File: src/rtl/ctrl_pipe_if.sv
// ctrl_pipe_if: control-word pipeline bus between the control unit, hazard logic and the pipeline.
interface ctrl_pipe_if #(
  parameter int CW     = 10,
  parameter int STAGES = 4,
  parameter int CNT_W  = 16
);
  logic [CW-1:0]        dec_word;
  logic                 dec_valid;
  logic                 stall_ld;
  logic                 stall_miss;
  logic                 flush;
  logic [STAGES*CW-1:0] stage_word;
  logic [STAGES-1:0]    stage_valid;
  logic [CNT_W-1:0]     bubble_cnt;
  logic [CNT_W-1:0]     stall_cnt;
  logic [CNT_W-1:0]     flush_cnt;
  modport master (
    output dec_word, dec_valid, stall_ld, stall_miss, flush,
    input  stage_word, stage_valid, bubble_cnt, stall_cnt, flush_cnt
  );
  modport slave (
    input  dec_word, dec_valid, stall_ld, stall_miss, flush,
    output stage_word, stage_valid, bubble_cnt, stall_cnt, flush_cnt
  );
endinterface

File: src/rtl/ctrl_pipe_gen.sv
// ctrl_pipe_gen: decode-to-writeback control-word pipeline with stall, freeze, flush and saturating perf counters.
module ctrl_pipe_gen #(
  parameter int CW          = 10,
  parameter int STAGES      = 4,
  parameter int FLUSH_DEPTH = 2,
  parameter int CNT_W       = 16
) (
  input logic         clk,
  input logic         rst,
  ctrl_pipe_if.slave  bus
);
  logic [CW-1:0]     word_q [STAGES];
  logic [CW-1:0]     word_d [STAGES];
  logic [CW-1:0]     adv_w  [STAGES];
  logic [STAGES-1:0] valid_q, valid_d, adv_v;
  logic [CNT_W-1:0]  bubble_q, bubble_d, stall_q, stall_d, flush_q, flush_d;
  logic              ld_eff;
  assign ld_eff = bus.stall_ld & ~bus.stall_miss & ~bus.flush;
  for (genvar g = 0; g < STAGES; g++) begin : g_stage
    if (g == 0) begin : g_head
      assign adv_w[g] = bus.dec_word & {CW{bus.dec_valid}};
      assign adv_v[g] = bus.dec_valid;
    end else begin : g_tail
      assign adv_w[g] = word_q[g-1];
      assign adv_v[g] = valid_q[g-1];
    end
    assign bus.stage_word[g*CW +: CW] = word_q[g];
  end
  assign bus.stage_valid = valid_q;
  assign bus.bubble_cnt  = bubble_q;
  assign bus.stall_cnt   = stall_q;
  assign bus.flush_cnt   = flush_q;
  // Bubbles always carry word=0 so downstream gating can ignore valid.
  always_comb begin
    for (int i = 0; i < STAGES; i++) begin
      automatic logic kill = bus.flush & ((i < FLUSH_DEPTH) | ((i == FLUSH_DEPTH) & ~bus.stall_miss));
      automatic logic hold = ~kill & (bus.stall_miss | (bus.stall_ld & ~bus.flush & (i == 0)));
      automatic logic bub  = kill | (ld_eff & (i == 1));
      word_d[i]  = bub ? '0   : hold ? word_q[i]  : adv_w[i];
      valid_d[i] = bub ? 1'b0 : hold ? valid_q[i] : adv_v[i];
    end
    bubble_d = (ld_eff & ~&bubble_q) ? bubble_q + CNT_W'(1) : bubble_q;
    stall_d  = (bus.stall_miss & ~&stall_q) ? stall_q + CNT_W'(1) : stall_q;
    flush_d  = (bus.flush & ~&flush_q) ? flush_q + CNT_W'(1) : flush_q;
  end
  always_ff @(posedge clk) begin
    if (rst) begin
      word_q   <= '{default: '0};
      valid_q  <= '0;
      bubble_q <= '0;
      stall_q  <= '0;
      flush_q  <= '0;
    end else begin
      word_q   <= word_d;
      valid_q  <= valid_d;
      bubble_q <= bubble_d;
      stall_q  <= stall_d;
      flush_q  <= flush_d;
    end
  end
endmodule

File: src/flat_wrapper.sv
// flat-port wrapper written by rule: the top's interface ports become plain ports
module ctrl_pipe_gen_flat 
#(
  parameter int CW          = 10,
  parameter int STAGES      = 4,
  parameter int FLUSH_DEPTH = 2,
  parameter int CNT_W       = 16
)
  (clk, rst, bus_dec_word, bus_dec_valid, bus_stall_ld, bus_stall_miss, bus_flush, bus_stage_word, bus_stage_valid, bus_bubble_cnt, bus_stall_cnt, bus_flush_cnt);
  ctrl_pipe_if #(.CW(CW), .STAGES(STAGES), .CNT_W(CNT_W)) bus_i ();
  input logic clk;
  input logic rst;
  input wire logic [$bits(bus_i.dec_word)-1:0] bus_dec_word;
  input wire logic [$bits(bus_i.dec_valid)-1:0] bus_dec_valid;
  input wire logic [$bits(bus_i.stall_ld)-1:0] bus_stall_ld;
  input wire logic [$bits(bus_i.stall_miss)-1:0] bus_stall_miss;
  input wire logic [$bits(bus_i.flush)-1:0] bus_flush;
  output wire logic [$bits(bus_i.stage_word)-1:0] bus_stage_word;
  output wire logic [$bits(bus_i.stage_valid)-1:0] bus_stage_valid;
  output wire logic [$bits(bus_i.bubble_cnt)-1:0] bus_bubble_cnt;
  output wire logic [$bits(bus_i.stall_cnt)-1:0] bus_stall_cnt;
  output wire logic [$bits(bus_i.flush_cnt)-1:0] bus_flush_cnt;
  assign bus_i.dec_word = bus_dec_word;
  assign bus_i.dec_valid = bus_dec_valid;
  assign bus_i.stall_ld = bus_stall_ld;
  assign bus_i.stall_miss = bus_stall_miss;
  assign bus_i.flush = bus_flush;
  assign bus_stage_word = bus_i.stage_word;
  assign bus_stage_valid = bus_i.stage_valid;
  assign bus_bubble_cnt = bus_i.bubble_cnt;
  assign bus_stall_cnt = bus_i.stall_cnt;
  assign bus_flush_cnt = bus_i.flush_cnt;
  ctrl_pipe_gen #(.CW(CW), .STAGES(STAGES), .FLUSH_DEPTH(FLUSH_DEPTH), .CNT_W(CNT_W)) u_core (.clk(clk), .rst(rst), .bus(bus_i));
endmodule
File: config.mk
export PLATFORM = ihp-sg13g2
export DESIGN_NAME = ctrl_pipe_gen_flat
export DESIGN_NICKNAME = d
export VERILOG_FILES = /design/src/rtl/ctrl_pipe_if.sv /design/src/rtl/ctrl_pipe_gen.sv /design/src/flat_wrapper.sv
export SDC_FILE = /design/constraint.sdc
export NUM_CORES = 1
export LEC_CHECK = 0
export BUFFER_PORTS_ARGS = -buffer_cell sg13g2_buf_2
export CAP_MARGIN = 20
export CORE_ASPECT_RATIO = 0.5
export CORE_MARGIN = 30
export CORE_UTILIZATION = 57
export CTS_BUF_LIST = sg13g2_buf_8
export DETAILED_ROUTE_END_ITERATION = 10
export PLACE_DENSITY = 0.84
export RECOVER_POWER = 100
export SLEW_MARGIN = 10
export SYNTH_ARGS = -nofsm -noshare
export SYNTH_HDL_FRONTEND = slang
export SYNTH_SLANG_ARGS = --single-unit
File: constraint.sdc
create_clock -name clk -period 1.34 [get_ports clk]
set_input_delay 0.067 -clock clk [delete_from_list [all_inputs] [get_ports clk]]
set_output_delay 0.067 -clock clk [all_outputs]
set_load 0.005 [all_outputs]
## Yosys cells after proc, flatten, opt, wreduce, memory -nomap -nowiden

Cells that the tools add are included.

| word-level totals | value |
|---|---|
| register bits | 92 |
| latch bits | 0 |
| RAM bits | 0 |
| memory bits (read-only) | 0 |
| bits of input ports | 16 |
| output and inout port bits | 92 |
| word-level logic and storage cells | 39 |
| memories | 0 |

| operators by class | value |
|---|---|
| add/sub/neg operators | 3 |
| multiply operators | 0 |
| div/mod/pow operators | 0 |
| order comparisons | 0 |
| equal/unequal tests | 0 |
| shift-type cells | 0 |
| muxes and demuxes | 0 |
| bitwise operators | 16 |
| reductions and logical operators | 9 |

Operators with widths:

| kind | count |
|---|---|
| $add A16 B1 Y16 const B | 3 |
| $reduce_and A16 Y1 | 3 |
| $and A1 B1 Y1 | 10 |
| $and A10 B10 Y10 | 1 |
| $reduce_or A2 Y1 | 3 |
| $logic_not A1 Y1 | 3 |
| $not A1 Y1 | 3 |
| $or A1 B1 Y1 | 2 |

## Longest topological paths before layout

Gate-level depths: netlist of run 1.

| logic depth | value |
|---|---|
| word-level depth | 5 |
| mapped depth | 7 |
| depth with buffers taken out | 4 |

## Worst setup path after synthesis of run 1

OpenSTA, ideal clock, no wires.

| timing path | value |
|---|---|
| path kind | register to register |
| start point | reg u_core.flush_q[0], in the netlist u_core.bus.flush_cnt[0] |
| end point | reg u_core.flush_q[10], in the netlist u_core.bus.flush_cnt[10] |
| library setup time | 122 ps |
| arrival | 957 ps |
| required time | 1218 ps |
| slack | 261 ps |
| stages on the path, launching flop included | 8 |
| path buffers | 3 |
| cells stage by stage | dfrbpq_1 buf_8 and4_1 buf_2 nand3_1 buf_2 nor4_2 mux2_1 |

| on the way | value |
|---|---|
| word-level cells in the longest chain between the ends | 3 |
| elaborated cells between the ends (all ways) | 4 |
| classes of those cells | add/sub (1); bitwise (1); reduce/logical (2) |

RTL lines:

| item | RTL line | text |
|---|---|---|
| start, declared | ctrl_pipe_gen.sv:16 | `logic [CNT_W-1:0] bubble_q, bubble_d, stall_q, stall_d, flush_q, flush_d;` |
| start signal, assigned | ctrl_pipe_gen.sv:58 | `flush_q <= flush_d;` |
| parallel branches: the longest is 3 deep, another holds $add A16 B1 Y16 | n/a |  |

Several ways; the timed one is not identified.
A chain may end at the register's enable or synchronous reset.

## Worst setup path after layout of run 1

| timing path | value |
|---|---|
| start point | in rst |
| end point | reg u_core.word_q (netlist bit u_core.bus.stage_word[26]) |

| on the way | value |
|---|---|
| word-level cells in the longest chain between the ends | 1 |

RTL lines:

| item | RTL line | text |
|---|---|---|
| start, declared | flat_wrapper.sv:12 | `input logic rst;` |
| $reduce_or A2 Y1 (no line) | n/a |  |
| end signal, assigned | ctrl_pipe_gen.sv:54 | `word_q <= word_d;` |
| end, declared | ctrl_pipe_gen.sv:12 | `logic [CW-1:0] word_q [STAGES];` |

No other way between the ends.

==> results.tsv, run 1 <==
stage	metric	value	unit
synth	ys_ff_latch	92	
timing	tightest_slew	0.280	ns
layout	mostFrequentLayoutCell	buf_1	
setup_path	cp.required	1.44	ns
drt	drtIter0Drc	302	
power	vdd_drop_max	7950	uV
setup_path	cp_slowest_stage_delay	0.36	ns
setup_path	path_cells	dlygate4sd3_1, buf_2, inv_1, buf_1, o21ai_1, buf_1, nor2_1	
timing	setup_tns	0	ns
status	violations	fanout limit	
clock_network	cts_resized	0	
layout	mostFrequentLayoutCells	buf_1, dfrbpq_1, tiehi, a21oi_1, nand2_1	
clock_network	cts_buffer_depth	2	
floorplanning	tapCellCount	0	
layout	area_delta_synth_final	17.8	%
clock_network	clock-sinks	92	
global_routing	grt_first_pass_wirelength	27.3	mm
timing	finalHoldViolCount	0	
run	cap_violations	0	
status	outcome	finished, violations left	
timing	fmax	0.805	GHz
global_routing	global_route.usage.metal3	9.54	%
place	portBuffers	107	
global_routing	grtUsagemetal4	0.127	%
global_routing	grt_pass1_vias	4136	
synth	ys_types	31	
clock_network	clk_latency	0.23	ns
power	powerDensity	545	nW/um^2
floorplanning	io_pins	108	
synth	syn_inst	544	
drt	vias	4109	
timing	grt_setup_unrepaired	false	
timing	finalSetupViolations	0	
drt	routed_wl	17.3	mm
drt	drtPass1Iterations	4	
timing	finalCritPeriodShare	92.7	%
clock_network	h-tree-depth	4	
layout	num-fill-cells	778	
timing	maxSlewViolCount	0	
place	dp_hpwl	14.2	mm
floorplanning	start_util	57.3	%
floorplanning	fp.dieH	147	um
drt	routedWlPerCell	23.6	um
layout	design_area	10200	um^2
global_routing	gr-usage-metal2	18.4	%
synth	yosys_warnings	1	
global_routing	top_usage_layer	Metal2	
layout	drive_gt1_share	5.31	%
setup_path	end_kind	flop	
synth	synthesis.area	8690	um^2
setup_path	worstPathArrival	1.34	ns
floorplanning	dieWidth	235	um
worst_hold_path	hp-class	in -> reg	
timing	drv_fanout	1	
global_routing	grt_max_degree	17	
timing	maxSlewHeadroom	88.8	%
global_routing	grt.overflow.total	0	
global_routing	antenna_found_initial	0	
synth	synth_top_area_share	51.9	%
synth	synth_area_leaders	dfrbpq_1, a21oi_1, nand2_1	
setup_path	crit_fanout	8	
setup_path	worst_path_most_repeated_cell	buf_1	
clock_network	cts_buffers	17	
setup_path	crit_path_top_delay_cell	dlygate4sd3_1	
timing	min_period	1.24	ns
place	placed_cell_area	9980	um^2
layout	n_antenna_cell	0	
setup_path	crit_type	in -> reg	
synth	yosys.area.top_type	dfrbpq_1	
drt	drc	0	
floorplanning	die_area	34500	um^2
clock_network	cts_tree	done	
synth	avgSynthCellArea	16.0	um^2
floorplanning	rows	23	
drt	viasPerCell	5.60	
power	p_leak	348	nW
clock_network	cts_setup_buffers	0	
setup_path	start_kind	input port	
synth	ys_seq_area_share	51.9	%
clock_network	clkSlewWorstSetupHoldPaths	0.03	ns
layout	fin_nets	748	
clock_network	root_buffer	buf_8	
place	gp_congestion	0.513	
timing	fin_skew	0.00271	ns
global_routing	gr-usage-all-layers	6.76	%
drt	ant_nets	0	
floorplanning	core_region_area	15100	um^2
repair_timing:
action / 4_1_cts / 5_1_grt
setup endpoints to repair: 0 / 3
endpoints found under the hold margin: 1 / 0
hold buffers: 1 / 0
critical path, delay by kind of cell:
family	cells	cell delay (ns)
and+or+nand+nor	1	0.09
AOI/OAI and AO/OA	1	0.16
buffers and inverters	5	1.03
worst paths after layout:
path,startpoint,endpoint,slack [ns],depth (start not counted)
worst min-delay path,bus_dec_word[8],u_core.bus.stage_word[8]$_SDFFE_PP0N_,0.03,3
worst max-delay path,rst,u_core.bus.stage_word[26]$_SDFFE_PP0N_,0.1,7
worst min register to register,u_core.bus.stage_valid[3]$_SDFFE_PP0N_,u_core.bus.stage_valid[3]$_SDFFE_PP0N_,0.30,2
worst max register to register,u_core.bus.bubble_cnt[14]$_SDFFE_PP0P_,u_core.bus.bubble_cnt[8]$_SDFFE_PP0P_,0.14,5
metrics by stage:
| step | utilization (%) | setup WS (ns) | hold slack (ns) | cells | total power [W] |
|---|---|---|---|---|---|
| after floorplan | - | 0.261 | 0.181 | 635 | 0.00394 |
| after global placement | 65.9 | 0.207 | 0.238 | 712 | 0.00400 |
| after detailed placement | 65.9 | 0.125 | 0.239 | 712 | 0.00401 |
| after CTS | 68.8 | 0.108 | 0.0104 | 734 | 0.00562 |
| after global routing | 67.5 | 0.00534 | 0.00179 | 734 | 0.00573 |
| final | 67.5 | 0.0981 | 0.0277 | 734 | 0.00557 |
power by group:
group,switching (W),total [W],internal [W]
sequential,0.0000204,0.00377,0.00375
combinational,0.000139,0.000197,0.0000582
clock,0.000673,0.00161,0.000932
total,0.000832,0.00557,0.00474
cell type report:
cell class	count	area [um^2]	share of cell area (%)
inverters	19	103	1.01
clock buffers	17	401	3.92
flip-flops and latches	92	4510	44.1
repair buffers	147	1100	10.8
multi-input cells	363	3430	33.5
clock inverters	4	21.8	0.213
tie cells	92	668	6.53
per-layer routing:
metal   routed length, um  vias up
Metal1                  -     2198
Metal2              10200     1805
Metal4                484        0
Metal5                  0        -
Metal3               6650      106
kinds of logic after synthesis:
kind of cell | Yosys count | synth area share [%]
AOI/OAI and AO/OA | 100 | 10.8
buffers and inverters | 88 | 8.40
DFF | 92 | 51.9
muxes | 8 | 1.67
other | 1 | 0.0836
and+or+nand+nor | 255 | 27.1
cells in the mapped netlist, drive strengths merged:
master and instances:
mux2 8, nand2b 1, a21oi 76, tiehi 1
nor4 5, a21o 2, buf 69, nor2b 12
nand2 75, nor2 38, and2 17, inv 19
or4 4, or2 2, nand3 32, and3 9
dfrbpq 92, a221oi 4, nand3b 4, nor3 23
and4 11, nand4 18, o21ai 18, or3 4
registers in the layout (all words and copies together), names as in the netlist:
signal / flops
u_core.bus.stage_word: 40
u_core.bus.bubble_cnt: 16
u_core.bus.stage_valid: 4
u_core.bus.stall_cnt: 16
u_core.bus.flush_cnt: 16
Power figures use the tool's default switching activity.
==> inputs of run 2 (changes only) <==
Settings changed: CORE_ASPECT_RATIO 0.5 to default, SETUP_SLACK_MARGIN from default to 0.15.
==> results.tsv, run 2 (synthesis gave the netlist of run 1 again) <==
stage	metric	value	unit
timing	fin_skew	0.00524	ns
place	gp_congestion	0.542	
worst_hold_path	hp-class	in -> reg	
clock_network	cts_tree	done	
power	p_leak	318	nW
setup_path	worstPathArrival	1.33	ns
drt	ant_nets	0	
timing	maxSlewHeadroom	90.9	%
floorplanning	tapCellCount	0	
global_routing	antenna_found_initial	0	
run	cap_violations	0	
power	powerDensity	541	nW/um^2
drt	wl_metal4	561	um
timing	min_period	1.22	ns
drt	drtIter0Drc	198	
drt	wl_metal2	10.2	mm
power	comb_power_share	3.6	%
clock_network	clkSlewWorstSetupHoldPaths	0.03	ns
status	violations	fanout limit	
global_routing	gr-usage-all-layers	7.26	%
timing	fmax	0.819	GHz
drt	viasPerCell	5.75	
setup_path	crit_type	reg -> reg	
clock_network	cts_buffers	17	
layout	area_delta_synth_final	18.8	%
setup_path	crit_fanout	6	
global_routing	grt.overflow.total	0	
layout	n_antenna_cell	0	
drt	vias	4282	
layout	fin_nets	759	
clock_network	cts_buffer_depth	2	
floorplanning	dieWidth	183	um
layout	mostFrequentLayoutCells	buf_1, dfrbpq_1, tiehi, a21oi_1, nand2_1	
floorplanning	core_region_area	14900	um^2
drt	routedWlPerCell	24.6	um
clock_network	clock-sinks	92	
timing	maxSlewViolCount	0	
drt	top_layer_used	Metal4	
layout	largest_reg_flops	40	
setup_path	cp.required	1.45	ns
floorplanning	fp.dieH	183	um
drt	wl_metal3	7.58	mm
global_routing	grt_pass1_vias	4189	
power	clockPowerShare	28.8	%
drt	drc	0	
layout	mostFrequentLayoutCell	buf_1	
drt	routed_wl	18.3	mm
layout	utilization	69.4	%
timing	finalSetupViolations	0	
floorplanning	rows	32	
timing	finalCritPeriodShare	91.1	%
timing	finalHoldViolCount	0	
floorplanning	start_util	58.4	%
timing	setup_tns	0	ns
clock_network	h-tree-depth	4	
setup_path	end_kind	flop	
timing	tightest_slew	0.228	ns
power	internal_power	0.00474	W
clock_network	root_buffer	buf_8	
floorplanning	die_area	33700	um^2
layout	drive_gt1_share	5.50	%
power	vdd_drop_max	13800	uV
place	dp_hpwl	14.8	mm
place	portBuffers	107	
power	p_sw	0.000835	W
power	switching_share	15.0	%
timing	drv_fanout	1	
timing	grt_setup_unrepaired	false	
floorplanning	io_pins	108	
global_routing	grt_first_pass_wirelength	27.9	mm
clock_network	clk_latency	0.23	ns
power	seqPwrFrac	67.6	%
global_routing	grt_max_degree	17	
drt	drtPass1Iterations	4	
status	outcome	finished, violations left	
setup_path	start_kind	flop	
run 2: path summary, 6_finish.rpt:
check,cells after the start,slack (ns),start,end
worst min register to register,2,0.30,u_core.bus.flush_cnt[4]$_SDFFE_PP0P_,u_core.bus.flush_cnt[4]$_SDFFE_PP0P_
worst max register to register,5,0.12,u_core.bus.flush_cnt[1]$_SDFFE_PP0P_,u_core.bus.flush_cnt[10]$_SDFFE_PP0P_
worst max-delay path,5,0.12,u_core.bus.flush_cnt[1]$_SDFFE_PP0P_,u_core.bus.flush_cnt[10]$_SDFFE_PP0P_
worst min-delay path,3,0.03,bus_dec_word[5],u_core.bus.stage_word[5]$_SDFFE_PP0N_
run 2: cell type report:
type	instances	area, um^2
clock buffers	17	401
clock inverters	4	21.8
fillers	788	4550
inverters	19	103
multi-input cells	363	3420
flip-flops and latches	92	4510
tie cells	92	668
repair buffers	158	1190
run 2: critical path, cell delays in order (launching register included):
cell and delay [ns]:
dfrbpq_1 0.24, and4_1 0.26, nand3_1 0.17, buf_1 0.11
nor4_2 0.14, mux2_1 0.19
run 2: metal layers:
metal / GRT usage, % / up-vias
Metal5: 0 / -
Metal4: 0.0660 / 0
Metal3: 10.6 / 111
Metal2: 19.3 / 1947
Metal1: - / 2224
run 2: per-stage QoR:
step	setup WS, ns	hold WS [ns]	total power (W)	cell area, um^2	instances
finish	0.119	0.0296	0.00558	10300	745
floorplan	0.261	0.181	0.00394	9350	635
detailed placement	0.166	0.256	0.00401	9980	712
CTS	0.154	0.0134	0.00561	10400	733
global route	0.0603	0.00303	0.00575	10300	745
global placement	0.229	0.253	0.00400	9980	712
run 2: power groups by stage:
stage / Clock [W] / Sequential [W] / Combinational, W
final: 0.00160 / 0.00377 / 0.000201
after global routing: 0.00175 / 0.00377 / 0.000229
after CTS: 0.00164 / 0.00377 / 0.000201
after detailed placement: 0 / 0.00381 / 0.000200
after global placement: 0 / 0.00381 / 0.000196
after floorplan: 0 / 0.00380 / 0.000135
run 2: repair_timing:
| item | CTS | global route |
|---|---|---|
| setup endpoints to repair | 1 | 26 |
| resized for setup | 0 | 7 |
| endpoints found under the hold margin | 0 | 1 |
| pin swaps | 1 | 8 |
| hold buffers | 0 | 1 |
| setup buffers | 0 | 11 |
==> inputs of run 3 (changes only) <==
Settings changed: BUFFER_PORTS_ARGS -buffer_cell sg13g2_buf_2 to -buffer_cell sg13g2_buf_4, CORE_MARGIN 30 to 22.
==> results.tsv, run 3 (synthesis gave the netlist of run 1 again) <==
stage	metric	value	unit
setup_path	start_kind	flop	
floorplanning	io_pins	108	
timing	finalSetupViolations	0	
floorplanning	core_region_area	14900	um^2
layout	drive_gt1_share	6.06	%
clock_network	clk_latency	0.23	ns
drt	drtIter0Drc	244	
floorplanning	rows	32	
status	outcome	finished, violations left	
global_routing	antenna_found_initial	0	
drt	routedWlPerCell	23.5	um
timing	drv_fanout	1	
clock_network	clock-sinks	92	
timing	finalHoldViolCount	0	
setup_path	r2r_cells	6	
setup_path	crit_type	reg -> reg	
clock_network	cts_tree	done	
timing	fin_skew	0.00487	ns
power	vdd_drop_max	11100	uV
clock_network	cts_buffers	17	
drt	wl_metal2	9.57	mm
timing	fmax	0.851	GHz
drt	viasPerCell	5.85	
drt	wl_metal4	681	um
drt	routed_wl	17.5	mm
setup_path	worstPathArrival	1.28	ns
timing	finalCritPeriodShare	87.7	%
layout	design_area	11000	um^2
timing	grt_setup_unrepaired	true	
floorplanning	dieWidth	167	um
setup_path	r2r_start	u_core.bus.stall_cnt[6]$_SDFFE_PP0P_	
floorplanning	tapCellCount	0	
timing	maxSlewHeadroom	90.0	%
timing	tightest_slew	0.251	ns
worst_hold_path	hp-start	bus_dec_word[9]	
run	cap_violations	0	
place	dp_cells	709	
clock_network	cts_buffer_depth	2	
timing	maxSlewViolCount	0	
place	portBuffers	107	
setup_path	crit_fanout	6	
worst_hold_path	hold_end	u_core.bus.stage_word[9]$_SDFFE_PP0N_	
drt	vias	4343	
status	violations	fanout limit	
drt	ant_nets	0	
layout	area_delta_synth_final	26.6	%
floorplanning	start_util	58.2	%
place	gp_congestion	0.541	
global_routing	grt_first_pass_wirelength	27.3	mm
setup_path	end_kind	flop	
timing	min_period	1.18	ns
clock_network	clkSlewWorstSetupHoldPaths	0.03	ns
global_routing	grt.overflow.total	0	
layout	stdcell_count	742	
clock_network	h-tree-depth	4	
drt	wl_metal3	7.21	mm
timing	setup_tns	0	ns
layout	utilization	73.7	%
layout	mostFrequentLayoutCells	dfrbpq_1, tiehi, dlygate4sd2_1, a21oi_1, nand2_1	
power	powerDensity	509	nW/um^2
global_routing	gr-usage-all-layers	8.38	%
drt	drc	0	
worst_hold_path	worstHoldPathCells	3	
global_routing	grt_pass1_vias	4186	
layout	fin_nets	756	
place	placed_cell_area	10500	um^2
timing	hold_ws	0.0241	ns
floorplanning	die_area	28000	um^2
power	p_leak	297	nW
setup_path	timing.rr.end	u_core.bus.stall_cnt[4]$_SDFFE_PP0P_	
global_routing	grt_max_degree	17	
setup_path	cp.required	1.44	ns
floorplanning	fp.dieH	167	um
clock_network	root_buffer	buf_8	
drt	drtPass1Iterations	5	
layout	n_antenna_cell	0	
place	dp_hpwl	13.7	mm
layout	largest_reg_flops	40	
setup_path	r2r_slack	0.16	ns
worst_hold_path	hp-class	in -> reg	
run 3: cell count changes in the layout (fill, tap and decap cells not counted), sizes merged:
cell / previous run / this run
buf: 174 / 88
dlygate4sd2: 0 / 84
dlygate4sd3: 1 / 0
run 3: layout make-up:
| type | count | area (um^2) |
|---|---|---|
| flip-flops and latches | 92 | 4510 |
| fillers | 685 | 3920 |
| multi-input cells | 363 | 3440 |
| repair buffers | 155 | 1860 |
| tie cells | 92 | 668 |
| clock buffers | 17 | 401 |
| inverters | 19 | 103 |
| clock inverters | 4 | 21.8 |
run 3: how the worst max path moves through the flow:
stage | start | end | slack, ns
finish | u_core.bus.stall_cnt[6]$_SDFFE_PP0P_ | u_core.bus.stall_cnt[4]$_SDFFE_PP0P_ | 0.16
global route | u_core.bus.stall_cnt[10]$_SDFFE_PP0P_ | u_core.bus.stall_cnt[2]$_SDFFE_PP0P_ | 0.08
CTS | u_core.bus.flush_cnt[7]$_SDFFE_PP0P_ | u_core.bus.flush_cnt[1]$_SDFFE_PP0P_ | 0.15
detailed placement | u_core.bus.bubble_cnt[8]$_SDFFE_PP0P_ | u_core.bus.bubble_cnt[3]$_SDFFE_PP0P_ | 0.14
global placement | u_core.bus.bubble_cnt[8]$_SDFFE_PP0P_ | u_core.bus.bubble_cnt[2]$_SDFFE_PP0P_ | 0.20
floorplan | u_core.bus.flush_cnt[0]$_SDFFE_PP0P_ | u_core.bus.flush_cnt[10]$_SDFFE_PP0P_ | 0.26
run 3: metrics by stage:
stage                     power (W)  setup slack [ns]
after floorplan             0.00394             0.261
after global placement      0.00402             0.196
after detailed placement    0.00403             0.140
after CTS                   0.00564             0.152
after global routing        0.00575            0.0798
final                       0.00560             0.165
run 3: power breakdown:
part           internal (W)  switching [W]  total, W
combinational     0.0000751       0.000137  0.000212
sequential          0.00375      0.0000219   0.00377
clock              0.000932       0.000678   0.00161
total               0.00476       0.000837   0.00560
run 3: worst max-delay path, cell delays in order, from the launching register on:
cell and delay, ns:
dfrbpq_1 0.22, nand4_1 0.20, buf_1 0.13, nor3_2 0.09
buf_1 0.16, nand4_1 0.17, nand4_1 0.08
run 3: what timing repair did:
| item | CTS | global route |
|---|---|---|
| setup endpoints to repair | 4 | 23 |
| hold buffers | 0 | 0 |
| setup buffers | 5 | 7 |
| resized for setup | 0 | 7 |
| pin swaps | 2 | 9 |
run 3: routing by layer:
metal   up-vias  share of wire, %  track usage (%)
Metal5        -                 0                0
Metal3      135                41             12.2
Metal2     1977                55             22.5
Metal4        0               3.9           0.0161
Metal1     2231                 -                -
